`src/rtl/mlp_pkg.sv`:
```
// Shared defaults and types for the printed-MLP feature framer.
package mlp_pkg;

    localparam int N_FEAT = 11;
    localparam int IN_W   = 8;
    localparam int FEAT_W = 4;
    localparam int CLS_W  = 3;

    typedef enum logic [1:0] {
        COLLECT,
        SETTLE,
        OUT
    } framer_state_t;

    typedef logic [FEAT_W-1:0] feat_t;

endpackage

```
`src/rtl/feature_quantizer.sv`:
```
// Combinational IN_W -> FEAT_W sample quantizer: truncation by default,
// round half-up with saturation when MLP_FRAMER_ROUND_EN is defined.
module feature_quantizer #(
    parameter int IN_W   = 8,
    parameter int FEAT_W = 4
) (
    input  logic [IN_W-1:0]   x,
    output logic [FEAT_W-1:0] q
);

    localparam int SH = IN_W - FEAT_W;

`ifdef MLP_FRAMER_ROUND_EN
    localparam logic [IN_W:0] HALF = (IN_W+1)'(1) << (SH - 1);

    logic [IN_W:0] sum;
    logic          unused_lsb;

    // The extra carry bit set means the rounded value overflowed FEAT_W bits.
    assign sum        = {1'b0, x} + HALF;
    assign q          = sum[IN_W] ? {FEAT_W{1'b1}} : sum[IN_W-1 -: FEAT_W];
    assign unused_lsb = ^sum[SH-1:0];
`else
    logic unused_lsb;

    assign q          = x[IN_W-1 -: FEAT_W];
    assign unused_lsb = ^x[SH-1:0];
`endif

endmodule

```
`src/rtl/mlp_feature_framer.sv`:
```
// Frames quantized feature samples into the flat classifier input vector and
// returns the settled class index over valid/ready. Option macro: MLP_FRAMER_ROUND_EN.
module mlp_feature_framer #(
    parameter int N_FEAT = mlp_pkg::N_FEAT,
    parameter int IN_W   = mlp_pkg::IN_W,
    parameter int FEAT_W = mlp_pkg::FEAT_W,
    parameter int CLS_W  = mlp_pkg::CLS_W,
    parameter int SETTLE = 2
) (
    input  logic                     clk,
    input  logic                     rst,
    input  logic                     s_valid,
    output logic                     s_ready,
    input  logic [IN_W-1:0]          s_data,
    input  logic                     s_last,
    output logic [N_FEAT*FEAT_W-1:0] feat_vec,
    input  logic [CLS_W-1:0]         cls_in,
    output logic                     m_valid,
    input  logic                     m_ready,
    output logic [CLS_W-1:0]         m_class,
    output logic                     err_frame,
    output logic [15:0]              frame_cnt
);

    import mlp_pkg::*;

    localparam int IDX_W = (N_FEAT > 1) ? $clog2(N_FEAT) : 1;
    localparam int CNT_W = (SETTLE > 1) ? $clog2(SETTLE) : 1;

    framer_state_t                    state, state_next;
    logic [IDX_W-1:0]                 idx;
    logic [CNT_W-1:0]                 settle_cnt;
    logic [N_FEAT-1:0][FEAT_W-1:0]    shadow;
    logic [N_FEAT-1:0][FEAT_W-1:0]    shadow_wr;
    logic [N_FEAT*FEAT_W-1:0]         feat_vec_q;
    logic                             m_valid_q;
    logic [CLS_W-1:0]                 m_class_q;
    logic                             err_frame_q;
    logic [15:0]                      frame_cnt_q;
    logic [FEAT_W-1:0]                q_feat;

    logic accept, last_slot, commit, frame_err;
    logic in_settle, settle_done, deliver;

    feature_quantizer #(
        .IN_W   (IN_W),
        .FEAT_W (FEAT_W)
    ) u_quant (
        .x (s_data),
        .q (q_feat)
    );

    // The module parameter SETTLE hides the package literal, so the state is named explicitly.
    assign in_settle   = (state == mlp_pkg::SETTLE);
    assign accept      = s_valid && (state == COLLECT);
    assign last_slot   = (idx == IDX_W'(N_FEAT - 1));
    assign commit      = accept && last_slot && s_last;
    assign frame_err   = accept && (s_last != last_slot);
    assign settle_done = in_settle && (settle_cnt == CNT_W'(SETTLE - 1));
    assign deliver     = m_valid_q && m_ready;

    // NOTE: every signal written in always_comb gets a default first, so no latch is inferred.
    always_comb begin
        shadow_wr      = shadow;
        shadow_wr[idx] = q_feat;
    end

    always_comb begin
        state_next = state;
        case (state)
            COLLECT:         if (commit)      state_next = mlp_pkg::SETTLE;
            mlp_pkg::SETTLE: if (settle_done) state_next = OUT;
            OUT:             if (deliver)     state_next = COLLECT;
            default:                          state_next = COLLECT;
        endcase
    end

    // NOTE: sequential state uses non-blocking assignments so every register sees pre-edge values.
    always_ff @(posedge clk) begin
        if (rst) state <= COLLECT;
        else     state <= state_next;
    end

    // NOTE: shadow is a handful of flops rather than a RAM, so it is cleared with everything else.
    always_ff @(posedge clk) begin
        if (rst) begin
            idx         <= '0;
            settle_cnt  <= '0;
            shadow      <= '0;
            feat_vec_q  <= '0;
            m_valid_q   <= 1'b0;
            m_class_q   <= '0;
            err_frame_q <= 1'b0;
            frame_cnt_q <= '0;
        end else begin
            err_frame_q <= frame_err;
            if (accept) begin
                idx <= (commit || frame_err) ? '0 : idx + IDX_W'(1);
                if (!frame_err) shadow <= shadow_wr;
            end
            // The slot being written this edge is merged straight into the committed vector.
            if (commit) begin
                feat_vec_q <= shadow_wr;
                settle_cnt <= '0;
            end else if (in_settle) begin
                settle_cnt <= settle_cnt + CNT_W'(1);
            end
            if (settle_done) begin
                m_class_q <= cls_in;
                m_valid_q <= 1'b1;
            end
            if (deliver) begin
                m_valid_q   <= 1'b0;
                frame_cnt_q <= frame_cnt_q + 16'd1;
            end
        end
    end

    assign s_ready   = (state == COLLECT);
    assign feat_vec  = feat_vec_q;
    assign m_valid   = m_valid_q;
    assign m_class   = m_class_q;
    assign err_frame = err_frame_q;
    assign frame_cnt = frame_cnt_q;

endmodule
```
`config.mk`:
```
export PLATFORM = asap7
export DESIGN_NAME = mlp_feature_framer
export DESIGN_NICKNAME = d
export VERILOG_FILES = /design/src/rtl/mlp_pkg.sv /design/src/rtl/feature_quantizer.sv /design/src/rtl/mlp_feature_framer.sv
export SDC_FILE = /design/constraint.sdc
export NUM_CORES = 1
export LEC_CHECK = 0
export ABC_AREA = 1
export BUFFER_PORTS_ARGS = -buffer_cell BUFx4_ASAP7_75t_R
export CORE_ASPECT_RATIO = 0.6
export CORE_MARGIN = 0.5
export CORE_UTILIZATION = 50
export CORNER = TC
export CTS_CLUSTER_SIZE = 25
export DETAILED_ROUTE_END_ITERATION = 10
export PLACE_DENSITY = 0.81
export SYNTH_ARGS = -nofsm -noshare
export SYNTH_HDL_FRONTEND = slang
export SYNTH_HIERARCHICAL = 1
export SYNTH_MINIMUM_KEEP_SIZE = 0
export SYNTH_SLANG_ARGS = --single-unit
export TNS_END_PERCENT = 50
```
`constraint.sdc`:
```
# times in ps, capacitances in fF
create_clock -name clk -period 360 [get_ports clk]
set_input_delay 18 -clock clk [delete_from_list [all_inputs] [get_ports clk]]
set_output_delay 18 -clock clk [all_outputs]
set_load 2 [all_outputs]
```
Word level (Yosys, flattened, before mapping)
Cells that the tools add are included.
- bits of input ports: 16
- bits in registers: 116
- logic and storage cells: 53
- bitwise gates (word level): 1
- reductions and logical operators: 13
- add/subtract/negate cells: 3
- muxes and demuxes: 8
- magnitude comparators: 2
- eq/ne operators: 7
- operators with widths (kind ; count):
    $bwmux 44 ; 1
    $add 16x1->16 const B ; 1
    $demux 4 s4 ; 1
    $mux 4 ; 2
    $logic_and 1x1->1 ; 7
    $mux 2 ; 3
    $pmux 2 s3 ; 1
    $lt 4x5->1 const B ; 1
    $add 4x1->4 const B ; 1
    $eq 4x4->1 const B ; 1
    $ge 4x1->1 const B ; 1
    $ne 2x1->1 const B ; 2
    $reduce_or 2->1 ; 2
    $reduce_and 3->1 ; 1
    $eq 2x1->1 const B ; 1
    $eq 2x2->1 const B ; 1
    $logic_not 2->1 ; 1
    $ne 2x2->1 const B ; 1
    $reduce_and 2->1 ; 1
    $add 1x1->1 const B ; 1
    $logic_or 1x1->1 ; 1
    $ne 1x1->1 ; 1
    $not 1->1 ; 1

Depth between registers and ports, before layout
Gate-level depths: netlist of the first run.
- word-level depth: 6
- mapped depth: 10

Modules after synthesis
The synthesis of the first run kept the hierarchy.
- by module, submodules not included (module ; area an instance (um^2) ; cells an instance ; sequential area each (um^2) ; instances):
    mlp_feature_framer ; 90.804 ; 750 ; 33.826 ; 1
    feature_quantizer ; 0.292 ; 4 ; 0.000 ; 1

Worst setup path before layout of the first run
No wires, ideal clock.
- kind: reg-to-reg
- start point: register idx[2]
- end point: register shadow[0] in the netlist's numbering
- path slack: 56.9 ps
- arrival time: 282.8 ps
- period minus slack after synthesis: 303.1 ps
- cell stages (with the launch flop): 10
- library setup time: 20.3 ps
- cells stage by stage: DFFHQNx1 INVx1 NOR2x1 NAND2x2 NOR2x2 OAI21x1 BUFx6f BUFx6f OAI21x1 NOR2x2
- longest elaborated chain between the ends: 5
- elaborated cells on any way between the ends: 11
- RTL lines (what ; RTL line ; text):
    start, declared ; mlp_feature_framer.sv:31 ; logic [IDX_W-1:0] idx;
    start signal, assigned ; mlp_feature_framer.sv:98 ; idx <= (commit || frame_err) ? '0 : idx + IDX_W'(1);
    $lt 4x5->1 (not written as such) (tied with other cells) ; mlp_feature_framer.sv:65 ; shadow_wr[idx] = q_feat;
    $logic_and 1x1->1 (not written as such) / $ne 1x1->1 (equally long branches) ; mlp_feature_framer.sv:65, mlp_feature_framer.sv:58 ;
    $mux 4 (not written as such) / $logic_and 1x1->1 (equally long branches) ; mlp_feature_framer.sv:65, mlp_feature_framer.sv:58 ;
    $demux 4 s4 / $not 1->1 (equally long branches) ; -- ;
    $bwmux 44 / $reduce_and 2->1 (equally long branches) ; -- ;
    end signal, assigned ; mlp_feature_framer.sv:99 ; if (!frame_err) shadow <= shadow_wr;
    end, declared ; mlp_feature_framer.sv:33 ; logic [N_FEAT-1:0][FEAT_W-1:0] shadow;
Several ways; a longest one is shown, not always the timed one.
A chain may end at the register's enable or synchronous reset.

Worst setup path after layout of the first run
- start point: register idx[2]
- end point: register shadow[5] in the netlist's numbering
Same word-level chain as after synthesis.

==> flow_metrics.tcl, run 1 <==
set metrics [dict create \
    rows 38 \
    path_max_fanout 50 \
    cts_buffers 17 \
    diodes 0 \
    cpPeakStageDelay_ps 67 \
    fin_crit_sh_pct 88.35 \
    syn_to_final_growth_pct 16.85 \
    overflow 0 \
    placeableCoreArea_um2 177.8 \
    cts_resized 0 \
    slew_headroom_pct 55.12 \
    path_common_cell "NOR2x2" \
    clk_pin_slew_ps 14 \
    layoutNonFillerInstCount 928 \
    die_h_um 11.46 \
    hold_end "frame_cnt[0]$_SDFFE_PP0P_" \
    synth_ff_type "DFFHQNx1" \
    r2r-end "shadow[5]$_SDFFE_PP0P_" \
    cp.arrival_ps 392 \
    placedCellCount 878 \
    run_status "complete, no violations" \
    setup_viol 0 \
    start_util_pct 51.22 \
    end_kind "flip-flop" \
    wl_um 1538 \
    timing.rr.start "idx[2]$_SDFFE_PP0P_" \
    grt_max_degree 51 \
    nets 856 \
    skew_ps 6.225 \
    ys_async_sr_fraction_pct 0 \
    track_usage_pct 9.278 \
    ir_worst_vdd_uv 3169 \
    crit_path_top_delay_cell "DFFHQNx1" \
    worst-r2r-setup-slack_ps 42 \
    avgRoutedWirePerCell_um 1.657 \
    layout-drive-gt1-share_pct 30.99 \
    num_io_pins 82 \
    route.vias.total 6072 \
    fin_crit_ps 318.1 \
    worstSetupStartpointType "flip-flop" \
    worstSetupPathType "reg -> reg" \
    dp_hpwl_um 1080 \
    worstSkewPairLatency_ps 83 \
    dr.pass1.iters 4 \
    min_path_cells 5 \
    fin_util_pct 59.85 \
    p_leak_uw 0.1042 \
    synth_nets 770 \
    rsz0062_at_grt "no" \
    syn_area_um2 91.10 \
    hold_viol_final 0 \
    drc_errors 0 \
    worstHoldStart "m_ready" \
    avgSynthCellArea_um2 0.1208 \
    ant_nets 0 \
    synth_cell_types 27 \
    crit_required_ps 434 \
    place_congestion 0.5609 \
    final_max_slew_viol_count 0 \
    portBuffers 77 \
    synth_cells 754 \
    die_w_um 18.43 \
    cp_cell_sequence "INVx1 > NOR2x1 > NAND2x2 > NOR2x2 > OAI21x1 > BUFx6f > AND2x2 > NOR2x2" \
    fillers 901 \
    clkSinkCount 116 \
    worstRegToRegCells 8 \
    drtIter0Drc 119 \
    fmax_ghz 3.144 \
    cts_tree "done" \
    first_global_vias 5578 \
    worst_pin_slew_ps 143.6 \
    power_density_mw_per_mm2 9477 \
    htree_levels 4 \
    setup_tns_ps 0 \
    ys_ff_latch 116 \
    dieArea_um2 211.1 \
    cts_root_buf "BUFx4" \
    min_path_type "in -> reg" \
    ys_warn_count 33 \
    via_per_inst 6.543 \
    clockBufferDepth 2 \
    maxCapViolations 0 \
    grt_first_pass_wirelength_um 2595 \
    synth_seq_area_share_pct 37.13 \
]
cell usage after synthesis, drive strengths merged, types with 4 or more instances:
cell type | instances | share of area (%)
NOR2 | 122 | 12
OAI21 | 119 | 15
DFFHQN | 116 | 37
INV | 98 | 4.7
AND2 | 92 | 8.8
NAND2 | 66 | 6.5
BUF | 42 | 4.1
AO21 | 37 | 3.6
OR3 | 21 | 2.0
OA21 | 10 | 1.1
AND3 | 8 | 0.77
NAND3 | 6 | 1.1
AOI21 | 4 | 0.51
NOR3 | 4 | 0.70
cells in the final DEF (no fill, tap or decap):
master and n:
NAND2x2 2, BUFx24 3, AOI211x1 1, INVx3 4
OA21x2 10, BUFx4f 3, BUFx10 19, AND4x1 2
XOR2x2 2, OR3x1 21, NAND3x1 6, NOR3x1 4
AO21x1 37, NOR2x2 12, BUFx6f 8, AND3x1 8
BUFx2 21, AOI21x1 4, AND2x2 92, NOR2x1 110
OA211x2 3, OR2x2 1, OAI21x1 119, NAND2x1 64
BUFx4 78, INVx1 96, DFFHQNx1 116, BUFx3 5
INVx4 1
layout make-up:
class	instances	area [um2]	share of cell area, %
sequential	116	33.83	31.78
clock inverter	3	0.2187	0.2055
multi-input combinational	498	49.19	46.21
timing repair buffer	109	10.85	10.19
inverter	98	4.359	4.095
tap	76	2.216	2.082
clock buffer	28	5.788	5.438
through the flow:
stage	total power, uW	cell area (um2)	hold slack (ps)	worst slack [ps]
2_1_floorplan	512.4	91.10	28.84	56.88
4_1_cts	1014	106.4	2.879	50.28
6_report	1009	106.4	4.369	41.93
5_1_grt	1032	106.4	4.007	31.41
3_3_place_gp	520.3	99.06	45.22	53.29
3_5_place_dp	521.4	99.06	45.29	50.07
timing repair:
item / in CTS / in global routing
hold buffers: 19 / 0
setup buffers: 0 / 0
hold endpoints to repair: 21 / 0
flip-flops by register name, summed over array words and instances (netlist names):
signal	cells
shadow	44
err_frame	1
m_valid	1
settle_cnt	1
m_class	3
idx	4
feat_vec	44
frame_cnt	16
state	2
worst max-delay path, delay by kind of cell (launching register included):
kind / cells / cell delay (ps)
AND/OR/NAND/NOR: 5 / 128
buffers and inverters: 2 / 72
flip-flops: 1 / 67
AO/OA/AOI/OAI: 1 / 24
how the worst max path moves through the flow:
| stage | startpoint | endpoint | slack (ps) | cells after the start |
|---|---|---|---|---|
| after floorplan | idx[2]$_SDFFE_PP0P_ | shadow[0]$_SDFFE_PP0P_ | 57 | 9 |
| after global placement | idx[2]$_SDFFE_PP0P_ | shadow[5]$_SDFFE_PP0P_ | 53 | 8 |
| after detailed placement | idx[2]$_SDFFE_PP0P_ | shadow[4]$_SDFFE_PP0P_ | 50 | 8 |
| after CTS | idx[0]$_SDFFE_PP0P_ | shadow[31]$_SDFFE_PP0P_ | 50 | 7 |
| after global routing | idx[0]$_SDFFE_PP0P_ | shadow[31]$_SDFFE_PP0P_ | 31 | 7 |
| final | idx[2]$_SDFFE_PP0P_ | shadow[5]$_SDFFE_PP0P_ | 42 | 8 |
report_power, final:
group	internal (uW)	switching (uW)	total, uW
Combinational	44.4	66.1	111
Clock	335	160	495
Sequential	397	6.13	403
cells by family (layout without fill, tap and decap cells):
| kind of cell | count (synthesis) | count (layout) | share of synthesized area (%) |
|---|---|---|---|
| xor gates and xnor gates | 2 | 2 | 0.3521 |
| DFF | 116 | 116 | 37.13 |
| AOI/OAI and AO/OA | 174 | 174 | 21.00 |
| and+or+nand+nor | 322 | 322 | 32.65 |
| buffers and inverters | 140 | 238 | 8.867 |
metal layers:
layer  track usage [%]  wire length, um  part of all wire, %
M3               15.59              655                   43
M2               25.00              728                   47
M7                   0                0                    0
M5               2.442               37                  2.4
M6                   0                0                    0
M4               2.797              117                  7.6
No activity file was read; power rests on OpenSTA's default activity.
==> inputs of run 2 (changes only) <==
GPL_TIMING_DRIVEN = 0   (was unset)
PLACE_DENSITY = 0.83   (was 0.81)
==> flow_metrics.tcl, run 2 (synthesized netlist as in run 1, its figures left out) <==
set metrics [dict create \
    rows 38 \
    placeableCoreArea_um2 177.8 \
    setup_ws_ps 26.39 \
    holdWs_ps 0.2045 \
    rsz0062_at_grt "no" \
    cts_tree "done" \
    start_util_pct 51.22 \
    critPathBufInv 3 \
    clkSinkCount 116 \
    setup_tns_ps 0 \
    htree_levels 4 \
    first_global_vias 5809 \
    run_status "complete, no violations" \
    power_density_mw_per_mm2 9207 \
    cp.depth 9 \
    cts_buffers 17 \
    dp_hpwl_um 1266 \
    grt_max_degree 17 \
    ir_worst_vdd_uv 3330 \
    fin_crit_ps 333.6 \
    diodes 0 \
    layout_common_cells "OAI21x1 (119), DFFHQNx1 (116), NOR2x1 (110)" \
    avgRoutedWirePerCell_um 1.780 \
    die_h_um 11.46 \
    cts_root_buf "BUFx4" \
    slew_headroom_pct 62.85 \
    drc_errors 0 \
    clk_pin_slew_ps 16 \
    portBuffers 72 \
    maxCapViolations 0 \
    cts_post_setup_buffers_inserted 0 \
    grt_first_pass_wirelength_um 2774 \
    track_usage_pct 10.19 \
    crit_end "shadow[8]$_SDFFE_PP0P_" \
    crit_path_top_delay_cell "DFFHQNx1" \
    cp.arrival_ps 402 \
    setup_viol 0 \
    r2r-end "shadow[8]$_SDFFE_PP0P_" \
    critPathLaunch "idx[2]$_SDFFE_PP0P_" \
    hold_viol_final 0 \
    ant_nets 0 \
    nets 880 \
    swShare_pct 24.94 \
    dieArea_um2 211.1 \
    pre_cts_ws_ps 30.49 \
    wl_um 1696 \
    overflow 0 \
    cp_cell_sequence "INVx1 > NOR2x1 > NAND2x2 > NOR2x2 > OAI21x1 > BUFx6f > BUFx6f > OAI21x1 > NOR2x2" \
    worstSetupPathType "reg -> reg" \
    path_max_fanout 10 \
    timing.rr.start "idx[2]$_SDFFE_PP0P_" \
    cpPeakStageDelay_ps 68 \
    route.vias.total 6331 \
    p_int_uw 744.6 \
    worst-r2r-setup-slack_ps 26 \
    place_congestion 0.5797 \
    crit_required_ps 429 \
    syn_to_final_growth_pct 18.29 \
    num_io_pins 82 \
    drtIter0Drc 75 \
    die_w_um 18.43 \
    worstSetupStartpointType "flip-flop" \
    worstSkewPairLatency_ps 85 \
    clockPowerShare_pct 47.8 \
    fin_util_pct 60.59 \
    layout_commonest_cell "OAI21x1" \
    fmax_ghz 2.998 \
    clockBufferDepth 2 \
    fin_crit_sh_pct 92.67 \
    end_kind "flip-flop" \
    skew_ps 5.967 \
    p_leak_uw 0.1055 \
    worst_pin_slew_ps 118.9 \
    switchingPower_uw 247.5 \
    worstRegToRegCells 9 \
    layout-drive-gt1-share_pct 32.84 \
    comb_power_share_pct 11.7 \
    dr.pass1.iters 4 \
    crit_family "simple AND/OR/NAND/NOR gates" \
    min_path_type "in -> reg" \
    power_frac_seq_pct 40.5 \
    final_max_slew_viol_count 0 \
    via_per_inst 6.643 \
]
==> run 2: cell count changes in the layout (fill, tap and decap cells not counted) <==
cell     change
BUFx12f      +1
BUFx2       +24
BUFx24       -1
BUFx3        +2
BUFx4f       -2
BUFx5        +1
BUFx6f       -5
INVx1        +1
INVx3        +2
INVx4        -1
INVx5        +3
==> run 2: metal layers <==
metal	GRT usage [%]	routed length (um)
M6	0	0
M7	0	0
M4	3.427	193
M2	27.93	756
M5	2.384	38
M3	16.71	707
==> run 2: area by class of cell <==
| class | count | area (um2) |
|---|---|---|
| buffer | 42 | 3.762 |
| clock inverter | 8 | 0.6707 |
| fill | 879 | 70.09 |
| sequential | 116 | 33.83 |
| timing repair buffer | 91 | 8.733 |
| inverter | 98 | 4.316 |
| clock buffer | 24 | 5.045 |
| tap | 76 | 2.216 |
| multi-input combinational | 498 | 49.19 |
==> run 2: what timing repair did <==
| item | 4_1_cts | 5_1_grt |
|---|---|---|
| hold endpoints to repair | 21 | 0 |
| hold buffers | 19 | 0 |
| resized for setup | 0 | 0 |
==> run 2: worst min-delay path by stage <==
stage               depth (start not counted)  startpoint  slack [ps]                         to
finish                                      6   s_data[6]         0.2    shadow[30]$_SDFFE_PP0P_
global route                                6   s_data[5]           1  feat_vec[29]$_SDFFE_PP0P_
CTS                                         6   s_data[6]           1    shadow[30]$_SDFFE_PP0P_
detailed placement                          2         rst          43      state[1]$_SDFFE_PP0P_
global placement                            2         rst          42      state[1]$_SDFFE_PP0P_
floorplan                                   1   cls_in[0]          29    m_class[0]$_SDFFE_PP0P_
==> run 2: power groups by stage <==
| stage | combinational (uW) | sequential (uW) | clock, uW |
|---|---|---|---|
| after floorplan | 99.8 | 413 | 0 |
| after global placement | 111 | 413 | 0 |
| after detailed placement | 112 | 413 | 0 |
| after CTS | 116 | 402 | 476 |
| after global routing | 121 | 402 | 490 |
| final | 116 | 402 | 474 |
==> run 2: worst reg2reg max path, stage delays in order, from the launching register on <==
cell	delay (ps)
DFFHQNx1	68
INVx1	32
NOR2x1	35
NAND2x2	36
NOR2x2	24
OAI21x1	35
BUFx6f	34
BUFx6f	27
OAI21x1	19
NOR2x2	12
==> run 2: per-stage QoR <==
| step | instance area, um2 | total power (uW) | instances |
|---|---|---|---|
| floorplan | 91.10 | 512.4 | 754 |
| global placement | 100.7 | 524.5 | 902 |
| detailed placement | 100.7 | 525.7 | 902 |
| CTS | 107.8 | 993.5 | 953 |
| global route | 107.8 | 1013 | 953 |
| finish | 107.8 | 992.2 | 953 |
==> inputs of run 3 (changes only) <==
SYNTH_HIERARCHICAL = unset   (was 1)
SYNTH_MINIMUM_KEEP_SIZE = unset   (was 0)
==> flow_metrics.tcl, run 3 <==
set metrics [dict create \
    run_status "complete, no violations" \
    synth_commonest_cells "OAI21x1 (119), DFFHQNx1 (116), NOR2x1 (110)" \
    clockBufferDepth 2 \
    clkSinkCount 116 \
    route.vias.total 6374 \
    avgSynthCellArea_um2 0.1211 \
    avgRoutedWirePerCell_um 1.812 \
    grt_first_pass_wirelength_um 2840 \
    cts_tree "done" \
    worstRegToRegCells 9 \
    clockPowerShare_pct 52.5 \
    drtIter0Drc 104 \
    diodes 0 \
    rsz0062_at_grt "no" \
    num_io_pins 82 \
    wl_m3_um 718 \
    synth_cell_types 27 \
    drt-m2-wl_um 782 \
    dp_hpwl_um 1260 \
    placedCellCount 902 \
    fin_util_pct 61.45 \
    ys_ff_latch 116 \
    fin_crit_sh_pct 93.60 \
    start_util_pct 51.06 \
    synth_ff_type "DFFHQNx1" \
    total_power_uw 1092 \
    via_per_inst 6.681 \
    ir_worst_vdd_uv 4575 \
    skew_ps 7.310 \
    grt_max_degree 17 \
    layout_commonest_cell "OAI21x1" \
    min_path_type "in -> reg" \
    final_max_slew_viol_count 0 \
    worstSetupStartpointType "flip-flop" \
    power_density_mw_per_mm2 9993 \
    dieArea_um2 210.4 \
    die_h_um 11.44 \
    synth_top_area_cell "DFFHQNx1" \
    crit_required_ps 429 \
    overflow 0 \
    htree_levels 4 \
    synth_cells 750 \
    cp.arrival_ps 406 \
    cts_root_buf "BUFx4" \
    synth_top_area_share_pct 37.25 \
    synth_nets 766 \
    nets 881 \
    syn_area_um2 90.80 \
    worstSetupPathType "reg -> reg" \
    ys_warn_count 1 \
    min_path_cells 6 \
    clk_pin_slew_ps 15 \
    worst-r2r-setup-slack_ps 23 \
    p_int_uw 845.9 \
    timing.rr.start "idx[2]$_SDFFE_PP0P_" \
    place_congestion 0.5713 \
    netlist_top_cells_area "DFFHQNx1 (37%), OAI21x1 (15%), NOR2x1 (11%)" \
    synth_seq_area_share_pct 37.25 \
    r2r-end "shadow[10]$_SDFFE_PP0P_" \
    layoutNonFillerInstCount 954 \
    dr.pass1.iters 3 \
    swShare_pct 22.54 \
    placeableCoreArea_um2 177.8 \
    first_global_vias 5792 \
    hold_end "feat_vec[30]$_SDFFE_PP0P_" \
    die_w_um 18.40 \
    worst_pin_slew_ps 119.4 \
    ys_async_sr_fraction_pct 0 \
    hold_viol_final 0 \
    p_leak_uw 0.1082 \
    setup_tns_ps 0 \
    worstHoldStart "s_data[6]" \
    maxCapViolations 0 \
    portBuffers 76 \
    wl_um 1729 \
    power_frac_seq_pct 36.8 \
    slew_headroom_pct 62.68 \
    rows 38 \
    fmax_ghz 2.968 \
    path_max_fanout 10 \
    wl_m4_um 182 \
    track_usage_pct 10.50 \
    switchingPower_uw 246.1 \
    worstSkewPairLatency_ps 85 \
    drc_errors 0 \
    layout-drive-gt1-share_pct 32.92 \
    ant_nets 0 \
    setup_viol 0 \
    syn_to_final_growth_pct 20.36 \
    fin_crit_ps 337.0 \
    layout_common_cells "OAI21x1 (119), DFFHQNx1 (116), NOR2x1 (110)" \
    cts_buffers 17 \
    end_kind "flip-flop" \
    yosysMostFrequentCell "OAI21x1" \
    comb_power_share_pct 10.7 \
]
-- run 3: how the worst max path moves through the flow --
stage                         from                 endpoint  slack [ps]  cells past startpoint
2_1_floorplan  idx[2]$_SDFFE_PP0P_   shadow[0]$_SDFFE_PP0P_          57                      9
3_3_place_gp   idx[2]$_SDFFE_PP0P_  shadow[14]$_SDFFE_PP0P_          31                      9
3_5_place_dp   idx[2]$_SDFFE_PP0P_  shadow[10]$_SDFFE_PP0P_          28                      9
4_1_cts        idx[2]$_SDFFE_PP0P_  shadow[10]$_SDFFE_PP0P_          26                      9
5_1_grt        idx[2]$_SDFFE_PP0P_  shadow[10]$_SDFFE_PP0P_          10                      9
6_report       idx[2]$_SDFFE_PP0P_  shadow[10]$_SDFFE_PP0P_          23                      9
-- run 3: layout make-up --
| cell class | count | area, um2 |
|---|---|---|
| multi-input cells | 498 | 49.19 |
| well taps | 76 | 2.216 |
| plain buffers | 38 | 3.470 |
| flip-flops and latches | 116 | 33.83 |
| clock buffers | 29 | 6.765 |
| fillers | 887 | 68.56 |
| clock inverters | 3 | 0.2916 |
| inverters | 98 | 4.316 |
| repair buffers | 96 | 9.215 |
-- run 3: timing repair --
item	CTS	global route
hold buffers	19	1
endpoints found under the hold margin	21	1
setup buffers	0	0
endpoints found under the setup margin	0	0
resized for setup	0	0
-- run 3: kinds of logic after synthesis --
group / share of synthesized area (%)
xor+xnor: 0.3532
compound gates: 21.07
buf+inv: 8.574
flops: 37.25
simple gates: 32.76
-- run 3: power by group through the flow --
stage / Sequential (uW) / Clock (uW) / Combinational, uW
4_1_cts: 402 / 577 / 116
5_1_grt: 402 / 592 / 122
6_report: 402 / 573 / 117
3_3_place_gp: 413 / 0 / 112
3_5_place_dp: 413 / 0 / 113
2_1_floorplan: 413 / 0 / 98.8
-- run 3: critical path, stage by stage, from the launching register on --
cell      delay [ps]
DFFHQNx1          67
INVx1             31
NOR2x1            35
NAND2x2           36
NOR2x2            24
OAI21x1           36
BUFx6f            33
BUFx6f            26
OAI21x1           17
NOR2x2            13
-- run 3: layer usage --
layer / part of all wire, % / GRT usage [%] / vias up
M5: 2.6 / 2.922 / 0
M4: 11 / 3.242 / 71
M7: 0 / 0 / -
M6: 0 / 0 / 0
M3: 42 / 17.38 / 385
M1: - / - / 2576
M2: 45 / 28.31 / 3342
-- run 3: stage by stage --
| step | setup WS (ps) | instance area, um2 | hold slack [ps] |
|---|---|---|---|
| CTS | 25.94 | 109.2 | 0.08273 |
| detailed placement | 27.71 | 100.8 | 42.43 |
| floorplan | 56.88 | 90.80 | 28.84 |
| global placement | 31.11 | 100.8 | 42.12 |
| global route | 9.676 | 109.3 | 4.787 |
| finish | 23.03 | 109.3 | 7.297 |
